**src/rtl/vga_timing_pkg.sv**
```systemverilog
// VGA timing package: 640x480@60 default constants and axis FSM state type.
// Shared by vga_axis_counter and vga_timing_gen.
package vga_timing_pkg;

  localparam int CNT_W      = 10;
  localparam int H_ACTIVE_D = 640;
  localparam int H_FP_D     = 16;
  localparam int H_SYNC_D   = 96;
  localparam int H_BP_D     = 48;
  localparam int V_ACTIVE_D = 480;
  localparam int V_FP_D     = 10;
  localparam int V_SYNC_D   = 2;
  localparam int V_BP_D     = 33;

  typedef enum logic [1:0] {
    ST_ACT,
    ST_FP,
    ST_SYNC,
    ST_BP
  } axis_state_t;

endpackage

```
**src/rtl/vga_axis_counter.sv**
```systemverilog
// One raster axis: position counter, ACT/FP/SYNC/BP FSM, last flag, sync decode.
// Ports: clk, rst (sync, high), step in; cnt, state, last, in_sync out.
module vga_axis_counter
  import vga_timing_pkg::*;
#(
  parameter int ACTIVE = 640,
  parameter int FP     = 16,
  parameter int SYNC   = 96,
  parameter int BP     = 48
) (
  input  logic             clk,
  input  logic             rst,
  input  logic             step,
  output logic [CNT_W-1:0] cnt,
  output axis_state_t      state,
  output logic             last,
  output logic             in_sync
);

  localparam int TOTAL = ACTIVE + FP + SYNC + BP;

  localparam logic [CNT_W-1:0] E_ACT =
    CNT_W'(ACTIVE - 1);
  localparam logic [CNT_W-1:0] E_FP =
    CNT_W'(ACTIVE + FP - 1);
  localparam logic [CNT_W-1:0] E_SYNC =
    CNT_W'(ACTIVE + FP + SYNC - 1);
  localparam logic [CNT_W-1:0] E_LAST =
    CNT_W'(TOTAL - 1);

  generate
    if (TOTAL > 1023) begin : g_too_big
      $error("vga_axis_counter: total exceeds 1023");
    end
  endgenerate

  assign last    = (cnt == E_LAST);
  assign in_sync = (state == ST_SYNC);

  // State always describes the current cnt, so it moves
  // on the same step that crosses a region boundary.
  always_ff @(posedge clk) begin
    if (rst) begin
      cnt   <= '0;
      state <= ST_ACT;
    end else if (step) begin
      cnt <= last ? '0 : cnt + CNT_W'(1);
      unique case (state)
        ST_ACT:  if (cnt == E_ACT)  state <= ST_FP;
        ST_FP:   if (cnt == E_FP)   state <= ST_SYNC;
        ST_SYNC: if (cnt == E_SYNC) state <= ST_BP;
        ST_BP:   if (last)          state <= ST_ACT;
        default: state <= ST_ACT;
      endcase
    end
  end

endmodule

```
**src/rtl/vga_timing_gen.sv**
```systemverilog
// VGA raster timing: registered x/y, active, newline/newframe, hsync/vsync.
// Ports: clk, rst, pix_en in; x, y, active, newline, newframe, hsync, vsync
// out; pat_r/pat_g/pat_b out only when VGA_TEST_PATTERN_EN is defined.
module vga_timing_gen
  import vga_timing_pkg::*;
#(
  parameter int   H_ACTIVE = H_ACTIVE_D,
  parameter int   H_FP     = H_FP_D,
  parameter int   H_SYNC   = H_SYNC_D,
  parameter int   H_BP     = H_BP_D,
  parameter int   V_ACTIVE = V_ACTIVE_D,
  parameter int   V_FP     = V_FP_D,
  parameter int   V_SYNC   = V_SYNC_D,
  parameter int   V_BP     = V_BP_D,
  parameter logic HS_POL   = 1'b0,
  parameter logic VS_POL   = 1'b0
) (
  input  logic             clk,
  input  logic             rst,
  input  logic             pix_en,
  output logic [CNT_W-1:0] x,
  output logic [CNT_W-1:0] y,
  output logic             active,
  output logic             newline,
  output logic             newframe,
`ifdef VGA_TEST_PATTERN_EN
  output logic             pat_r,
  output logic             pat_g,
  output logic             pat_b,
`endif
  output logic             hsync,
  output logic             vsync
);

  logic [CNT_W-1:0] h_cnt;
  logic [CNT_W-1:0] v_cnt;
  axis_state_t      h_state;
  axis_state_t      v_state;
  logic             h_last;
  logic             v_last;
  logic             h_sync;
  logic             v_sync;
  logic             v_step;
  logic             act_d;
  logic             unused_v_last;

  assign v_step        = pix_en & h_last;
  assign unused_v_last = v_last;

  vga_axis_counter #(
    .ACTIVE (H_ACTIVE),
    .FP     (H_FP),
    .SYNC   (H_SYNC),
    .BP     (H_BP)
  ) u_h (
    .clk     (clk),
    .rst     (rst),
    .step    (pix_en),
    .cnt     (h_cnt),
    .state   (h_state),
    .last    (h_last),
    .in_sync (h_sync)
  );

  vga_axis_counter #(
    .ACTIVE (V_ACTIVE),
    .FP     (V_FP),
    .SYNC   (V_SYNC),
    .BP     (V_BP)
  ) u_v (
    .clk     (clk),
    .rst     (rst),
    .step    (v_step),
    .cnt     (v_cnt),
    .state   (v_state),
    .last    (v_last),
    .in_sync (v_sync)
  );

  assign act_d = (h_state == ST_ACT) &&
                 (v_state == ST_ACT);

  // Pins show the counter value one clk later; strobes
  // drop in any clk that does not load a new x==0.
  always_ff @(posedge clk) begin
    if (rst) begin
      x        <= '0;
      y        <= '0;
      active   <= 1'b0;
      newline  <= 1'b0;
      newframe <= 1'b0;
      hsync    <= ~HS_POL;
      vsync    <= ~VS_POL;
`ifdef VGA_TEST_PATTERN_EN
      {pat_r, pat_g, pat_b} <= 3'b000;
`endif
    end else if (pix_en) begin
      x        <= h_cnt;
      y        <= v_cnt;
      active   <= act_d;
      newline  <= (h_cnt == '0);
      newframe <= (h_cnt == '0) && (v_cnt == '0);
      hsync    <= h_sync ? HS_POL : ~HS_POL;
      vsync    <= v_sync ? VS_POL : ~VS_POL;
`ifdef VGA_TEST_PATTERN_EN
      {pat_r, pat_g, pat_b} <= act_d ? h_cnt[9:7]
                                     : 3'b000;
`endif
    end else begin
      newline  <= 1'b0;
      newframe <= 1'b0;
    end
  end

endmodule

```
**config.mk**
```make
export PLATFORM = asap7
export DESIGN_NAME = vga_timing_gen
export DESIGN_NICKNAME = d
export VERILOG_FILES = /design/src/rtl/vga_timing_pkg.sv /design/src/rtl/vga_axis_counter.sv /design/src/rtl/vga_timing_gen.sv
export SDC_FILE = /design/constraint.sdc
export NUM_CORES = 1
export LEC_CHECK = 0
export BUFFER_PORTS_ARGS = -buffer_cell BUFx2_ASAP7_75t_R
export CAP_MARGIN = 20
export CORE_MARGIN = 1
export CORE_UTILIZATION = 59
export CORNER = WC
export DETAILED_ROUTE_END_ITERATION = 12
export GPL_TIMING_DRIVEN = 0
export HOLD_SLACK_MARGIN = 10.0
export PLACE_DENSITY = 0.8
export SYNTH_ARGS = -nofsm -noshare
export SYNTH_HDL_FRONTEND = slang
export SYNTH_HIERARCHICAL = 1
export SYNTH_MINIMUM_KEEP_SIZE = 0
export SYNTH_SLANG_ARGS = --single-unit
```
**constraint.sdc**
```tcl
# times in ps, capacitances in fF
create_clock -name clk -period 691 [get_ports clk]
set_clock_uncertainty 10 [all_clocks]
set_input_delay 69.1 -clock clk [delete_from_list [all_inputs] [get_ports clk]]
set_output_delay 69.1 -clock clk [all_outputs]
set_load 0.5 [all_outputs]
```
==> impl_metrics.yaml, run 1 <==
clock_tree:
  cts_made_buffers: 5
  h-tree-depth: 2
  clock_latency_ps: 85
  cts_tree: "done"
  clock_path_buffers: 2
  clkSlewWorstSetupHoldPaths_ps: 70
  cts_sinks: 49
  cts-root-buf: "BUFx2"
run:
  drv_cap: 0
setup_path:
  rr_startpoint: "u_h/cnt[2]"
  reg2reg_slack_ps: 48
  start_kind: "register"
  ff2ff_path_depth: 10
  crit_path_end: "u_v/cnt[7]"
  arrival_ps: 700
  startpoint: "u_h/cnt[2]"
  reg2reg_to: "u_v/cnt[7]"
  cp.required_ps: 748
  cp-end-kind: "register"
  worstSetupPathType: "register to register"
  worstPathMaxFanout: 6
yosys:
  syn_area_um2: 36.80
  ys_types: 36
  ys_async_sr_fraction: 0
  post_synth.cell_area_avg_um2: 0.1219
  syn_inst: 302
  synthFlopType: "DFFHQNx1"
  syn-num-nets: 305
  synth.ff_latch_count: 49
  yosysWarnings: 34
  ys_seq_area_frac: 0.3883
timing:
  finalSetupViolCount: 0
  slew_headroom: 0.7094
  max_freq_mhz: 1555
  worstMarginPinSlew_ps: 93.00
  hold_viol_final: 0
  final_max_slew_viol_count: 0
  rsz0062_at_grt: "no"
  min_period_ps: 642.9
  period_share: 0.9304
  setup_tns_ps: 0
global_routing:
  grt_overflow: 0
  grt_first_pass_wirelength_um: 971
  grt_max_degree: 16
  track_usage: 0.07425
  grt_pass1_vias: 2213
drt:
  m4WireLength_um: 48
  ant_nets: 0
  dr.first_iter.drc_count: 38
  routed-wl-m3_um: 267
  vias: 2459
  dr.max_layer_used: "M5"
  detail_route.vias_per_cell: 6.241
  wirelength_um: 574
  wire_per_inst_um: 1.457
  drc: 0
  m2Wirelength_um: 249
  firstDrtPassIters: 4
final_layout:
  final_util: 0.7005
  drive_gt1_frac: 0.4142
  final_cell_mix: "BUFx2, INVx1, DFFHQNx1"
  nets: 340
  layout_commonest_cell: "BUFx2"
  antenna_cells: 0
  num-fill-cells: 327
  syn2layout_area_growth_pct: 12.68
floorplan:
  initial_core_util: 0.6217
  die_area_um2: 97.95
  rows: 28
  dieHeight_um: 9.897
  core_area_um2: 59.19
  pin_count: 28
  fp.dieW_um: 9.897
placed_design:
  portBuffers: 27
  hpwl_um: 447.9
  gp_congestion: 0.5249
pwr:
  vdd_ir_drop_max_uv: 1090
  power_density_nw_per_um2: 2944
  p_leak_nw: 572.3
status:
  status: "finished clean"
hold_path:
  hp-class: "input port to register"
## worst min-delay path by stage
stage	startpoint	to	slack, ps	cells after the start
floorplan	rst	u_h/state[1]	52	1
global placement	vsync	vsync	90	2
detailed placement	vsync	vsync	88	2
CTS	rst	u_h/state[1]	24	3
global route	rst	u_h/state[1]	20	3
finish	rst	u_h/state[1]	24	3
## layer usage
metal | track usage | vias up
M1 | - | 1038
M2 | 0.1757 | 1295
M3 | 0.1447 | 113
M4 | 0.02480 | 13
M5 | 0.01680 | 0
M6 | 0 | 0
M7 | 0 | -
## registers in the layout (all words and copies together), names as in the netlist
| signal | cells |
|---|---|
| y | 10 |
| newline | 1 |
| u_v/cnt | 10 |
| active | 1 |
| u_h/state | 2 |
| hsync | 1 |
| u_h/cnt | 10 |
| vsync | 1 |
| newframe | 1 |
| u_v/state | 2 |
| x | 10 |
## worst max-delay path: stages (launching register included)
cell	delay (ps)
DFFHQNx1	111
OR4x1	87
OR4x2	86
NOR2x1	31
AND2x2	47
INVx1	35
OR4x2	87
OR2x2	47
NAND2x1	16
OA211x2	42
BUFx3	24
## cell usage after synthesis (all sizes together), types with 2 or more instances
cell / number / area share
INV: 55 / 0.067
DFFHQN: 49 / 0.39
BUF: 34 / 0.075
NAND2: 31 / 0.074
OA211: 24 / 0.076
AND2: 13 / 0.034
AND3: 13 / 0.031
OR2: 13 / 0.032
AO21: 10 / 0.024
OR3: 10 / 0.024
OR4: 10 / 0.029
OAI21: 7 / 0.022
XNOR2: 6 / 0.027
NOR2: 4 / 0.0095
OA21: 4 / 0.011
OR5: 4 / 0.013
AOI21: 3 / 0.0095
AND4: 2 / 0.0059
AO221: 2 / 0.0083
AOI221: 2 / 0.011
## power by group
group	internal (mW)	switching [mW]	total [mW]
Sequential	0.0678	0.00124	0.0692
Clock	0.0198	0.0212	0.0410
Combinational	0.00635	0.00515	0.0119
## through the flow
stage                     hold WS, ps  setup WS [ps]  instance area [um^2]  cells  power, mW
final                           24.13          48.07                 41.47    394     0.1221
after global placement          90.43          66.56                 40.40    385    0.08371
after floorplan                 52.10          95.03                 36.80    302    0.08049
after global routing            19.99          33.40                 41.47    394     0.1254
after detailed placement        88.01          63.60                 40.40    385    0.08387
after CTS                       23.82          49.50                 41.47    394     0.1229
## repair_timing
action,CTS,global route
setup buffers,0,0
gates resized for setup,0,0
hold buffers,1,0
hold endpoints to repair,1,0
## layout make-up
cell class,count,area (um^2),area share
Multi-Input combinational cell,164,17.28,0.4167
Clock inverter,1,0.07290,0.001758
Timing Repair Buffer,28,2.041,0.04923
Clock buffer,7,0.9185,0.02215
Tap cell,56,1.633,0.03938
Buffer,34,2.756,0.06646
Sequential cell,49,14.29,0.3446
Inverter,55,2.479,0.05977
## cells by family after synthesis
group                     after synthesis  share of synthesized area
AOI/OAI and AO/OA                      56                     0.1826
buffers and inverters                  89                     0.1422
xor gates and xnor gates                7                    0.03130
DFF                                    49                     0.3883
and+or+nand+nor                       101                     0.2555
No activity file was read; power rests on OpenSTA's default activity.
==> run 2: changes to the inputs <==
CORE_ASPECT_RATIO = 1.5   (was unset)
RECOVER_POWER = 50   (was unset)
==> run 2 against run 1 <==
- global-route usage grew 0.84 points
- via count grew 2.2%
- sequential share of layout area shrank 0.43 points
- hold slack lost 5.3 ps
- critical endpoint unchanged
- largest cell class unchanged
- largest power group unchanged
- highest routed layer unchanged
==> impl_metrics.yaml, run 2 (same netlist as run 1, synthesis figures left out) <==
final_layout:
  drive_gt1_frac: 0.4142
  nets: 340
  finalNonFillerCells: 408
  seqCellArea_um2: 14.29
  layout_commonest_cell: "BUFx2"
  num-fill-cells: 349
  antenna_cells: 0
  final_cell_mix: "BUFx2, INVx1, DFFHQNx1"
  postLayoutCellArea_um2: 41.99
  final_util: 0.6973
  syn2layout_area_growth_pct: 14.10
  multi_input_area_um2: 17.28
drt:
  firstDrtPassIters: 3
  m2Wirelength_um: 204
  wire_per_inst_um: 1.527
  ant_nets: 0
  detail_route.vias_per_cell: 6.159
  vias: 2513
  drc: 0
  dr.first_iter.drc_count: 55
  routed-wl-m3_um: 357
  m4WireLength_um: 34
  wirelength_um: 623
clock_tree:
  post_cts_resized: 0
  cts_sinks: 49
  h-tree-depth: 2
  cts_tree: "done"
  clkSlewWorstSetupHoldPaths_ps: 78
  clock_latency_ps: 90
  clock_path_buffers: 2
  cts_made_buffers: 5
  cts-root-buf: "BUFx2"
pwr:
  power_density_nw_per_um2: 3028
  vdd_ir_drop_max_uv: 885.8
  p_leak_nw: 574.9
  p_total_mw: 0.1272
timing:
  min_period_ps: 656.1
  hold_viol_final: 0
  post-route-worst-setup-slack_ps: 34.91
  period_share: 0.9495
  finalSetupViolCount: 0
  rsz0062_at_grt: "no"
  slew_headroom: 0.7135
  setup_tns_ps: 0
  timing.hold.ws_ps: 18.82
  max_freq_mhz: 1524
  final_max_slew_viol_count: 0
  worstMarginPinSlew_ps: 91.67
floorplan:
  rows: 35
  pin_count: 28
  core_area_um2: 60.22
  dieHeight_um: 11.67
  fp.dieW_um: 8.448
  initial_core_util: 0.6111
  die_area_um2: 98.61
global_routing:
  grt_overflow: 0
  grt_pass1_vias: 2462
  track_usage: 0.08261
  grt_first_pass_wirelength_um: 1039
  grt_max_degree: 17
placed_design:
  hpwl_um: 481.5
  portBuffers: 27
  gp_congestion: 0.5336
  dpl_cell_area_um2: 40.81
  dpl.cell_count: 399
  place_ws_ps: 61.52
hold_path:
  hold_path_end: "u_h/state[1]"
  hp-class: "input port to register"
  hp-start: "rst"
  whs_path_depth: 3
setup_path:
  path_delay_family: "simple AND/OR/NAND/NOR gates"
  cp.required_ps: 751
  reg2reg_slack_ps: 35
  arrival_ps: 716
  cp-end-kind: "register"
  critical_path_buf_inv_count: 2
  ff2ff_path_depth: 10
  crit_top_cell: "OR4x2"
  cp_slowest_cell: "DFFHQNx1"
  path_cells: "OR4x1 -> OR4x2 -> NOR2x1 -> AND2x2 -> INVx1 -> OR4x2 -> OR2x2 -> NAND2x1 -> OA211x2 -> BUFx3"
  start_kind: "register"
  reg2reg_to: "u_v/cnt[7]"
  worstSetupPathType: "register to register"
  max_stage_delay_ps: 113
  startpoint: "u_h/cnt[2]"
  worstPathMaxFanout: 6
  rr_startpoint: "u_h/cnt[2]"
status:
  status: "finished clean"
run:
  drv_cap: 0
==> run 2: layout make-up <==
| class | count | share of cell area |
|---|---|---|
| buffer | 34 | 0.06528 |
| clock buffer | 7 | 0.02396 |
| clock inverter | 1 | 0.002778 |
| inverter | 55 | 0.05903 |
| multi-input combinational | 164 | 0.4115 |
| sequential | 49 | 0.3403 |
| tap | 70 | 0.04861 |
| timing repair buffer | 28 | 0.04861 |
==> run 2: repair_timing <==
action / in CTS / in global routing
hold endpoints to repair: 1 / 0
setup buffers: 0 / 0
setup endpoints to repair: 0 / 0
hold buffers: 1 / 0
==> run 2: worst max-delay path by stage <==
stage / slack [ps] / cells past startpoint / end
CTS: 41 / 10 / u_v/cnt[7]
detailed placement: 62 / 10 / u_v/cnt[7]
floorplan: 95 / 10 / u_v/cnt[7]
finish: 35 / 10 / u_v/cnt[7]
global route: 25 / 10 / u_v/cnt[7]
global placement: 62 / 10 / u_v/cnt[7]
==> run 2: routing by layer <==
layer,global-route usage,up-vias,share of wire
M5,0.03237,0,0.042
M3,0.2011,104,0.57
M7,0,-,0
M1,-,1036,-
M4,0.01828,26,0.055
M2,0.1428,1347,0.33
M6,0,0,0
==> run 2: worst reg2reg max path, stage delays in order (launching register included) <==
cell and delay [ps]:
DFFHQNx1 113, OR4x1 90, OR4x2 88, NOR2x1 31, AND2x2 48, INVx1 36, OR4x2 88, OR2x2 48
NAND2x1 17, OA211x2 42, BUFx3 24
==> run 2: power by group <==
| part | internal, mW | switching [mW] | total, mW |
|---|---|---|---|
| clock network | 0.0230 | 0.0229 | 0.0459 |
| registers | 0.0679 | 0.00126 | 0.0692 |
| logic | 0.00635 | 0.00528 | 0.0121 |
| total | 0.0972 | 0.0294 | 0.127 |
==> run 3: changes to the inputs <==
CELL_PAD_IN_SITES_DETAIL_PLACEMENT = 1   (was unset)
CELL_PAD_IN_SITES_GLOBAL_PLACEMENT = 2   (was unset)
CORE_UTILIZATION = 38   (was 59)
==> run 3 against run 2 <==
- largest cell class unchanged
- sequential share of layout area decreased by 0.40 points
- highest routed layer unchanged
- setup slack improved by 17 ps
- combinational power about the same
- clock-buffer cell count increased by 1
- hold slack improved by 12 ps
- final area increased by 1.2%
- critical path depth unchanged
- flip-flop and latch count unchanged
- die area increased by 43%
==> impl_metrics.yaml, run 3 (same netlist as run 1, synthesis figures left out) <==
status:
  status: "finished clean"
pwr:
  p_leak_nw: 574.0
  power_density_nw_per_um2: 2979
  vdd_ir_drop_max_uv: 970.7
final_layout:
  final_cell_mix: "BUFx2, INVx1, DFFHQNx1"
  final_util: 0.4475
  antenna_cells: 0
  layout_commonest_cell: "BUFx2"
  drive_gt1_frac: 0.4142
  postLayoutCellArea_um2: 42.49
  num-fill-cells: 653
  nets: 340
  syn2layout_area_growth_pct: 15.45
run:
  drv_cap: 0
timing:
  final_max_slew_viol_count: 0
  slew_headroom: 0.7012
  finalSetupViolCount: 0
  setup_tns_ps: 0
  rsz0062_at_grt: "no"
  period_share: 0.9245
  worstMarginPinSlew_ps: 95.63
  hold_viol_final: 0
  max_freq_mhz: 1565
  min_period_ps: 638.8
floorplan:
  dieHeight_um: 14.05
  die_area_um2: 141.0
  initial_core_util: 0.3876
  rows: 44
  core_area_um2: 94.95
  fp.dieW_um: 10.04
  pin_count: 28
setup_path:
  rr_startpoint: "u_h/cnt[2]"
  start_kind: "register"
  path_cells: "OR4x1 -> OR4x2 -> NOR2x1 -> AND2x2 -> INVx1 -> OR4x2 -> OR2x2 -> NAND2x1 -> OA211x2 -> BUFx3"
  cp-end-kind: "register"
  arrival_ps: 696
  worstPathMaxFanout: 6
  startpoint: "u_h/cnt[2]"
  worstSetupPathType: "register to register"
  max_stage_delay_ps: 104
  cp_slowest_cell: "DFFHQNx1"
  crit_top_cell: "OR4x2"
  cp.required_ps: 749
global_routing:
  grt_pass1_vias: 2485
  grt_first_pass_wirelength_um: 1137
  track_usage: 0.06203
  grt_max_degree: 15
  grt_overflow: 0
placed_design:
  portBuffers: 27
  hpwl_um: 531.1
  gp_congestion: 0.5252
  dpl_cell_area_um2: 41.33
clock_tree:
  cts_made_buffers: 5
  clock_latency_ps: 85
  cts_sinks: 49
  cts-root-buf: "BUFx4"
  clkSlewWorstSetupHoldPaths_ps: 41
  h-tree-depth: 2
  cts_hold_buf: 1
  post_cts_resized: 0
  cts_tree: "done"
  clock_path_buffers: 2
  cts_setup_buffers: 0
drt:
  routed-wl-m3_um: 359
  wirelength_um: 670
  m2Wirelength_um: 258
  m4WireLength_um: 34
  dr.first_iter.drc_count: 55
  ant_nets: 0
  vias: 2444
  firstDrtPassIters: 2
  detail_route.vias_per_cell: 5.737
  drc: 0
  wire_per_inst_um: 1.573
hold_path:
  hp-class: "input port to register"
  hp-start: "rst"
## run 3: final cells by class
class / instances / area, um^2 / share of cell area
multi-input cells: 164 / 17.28 / 0.4067
flip-flops and latches: 49 / 14.29 / 0.3363
plain buffers: 34 / 2.741 / 0.06452
well taps: 88 / 2.566 / 0.06040
inverters: 55 / 2.479 / 0.05834
repair buffers: 28 / 2.041 / 0.04804
clock buffers: 8 / 1.094 / 0.02574
## run 3: layer usage
metal / global-route usage / share of wire
M7: 0 / 0
M6: 0 / 0
M5: 0.01957 / 0.027
M4: 0.01863 / 0.051
M3: 0.1414 / 0.54
M2: 0.1185 / 0.39
## run 3: power breakdown
group	internal [mW]	leakage (nW)	switching, mW
combinational	0.00635	423	0.00527
clock	0.0238	20.0	0.0216
sequential	0.0677	130	0.00124
total	0.0979	574	0.0281
## run 3: final timing paths
path / end / slack (ps) / cells past startpoint
hold / removal: u_h/state[1] / 31 / 3
setup / recovery: u_v/cnt[7] / 52 / 10
setup reg to reg: u_v/cnt[7] / 52 / 10
hold reg to reg: hsync / 91 / 2
## run 3: metrics by stage
stage	hold slack (ps)	setup slack [ps]	cells	power, mW
global placement	92.41	56.55	417	0.08402
floorplan	52.10	95.03	302	0.08049
global route	30.95	24.86	426	0.1303
finish	30.94	52.20	426	0.1266
CTS	30.16	51.12	426	0.1276
detailed placement	91.28	53.50	417	0.08412
## run 3: worst max-delay path, delay by kind of cell (launching register included)
kind,cells,cell delay [ps]
buffers and inverters,2,61
AND/OR/NAND/NOR,7,404
flip-flops,1,104
AO/OA/AOI/OAI,1,42
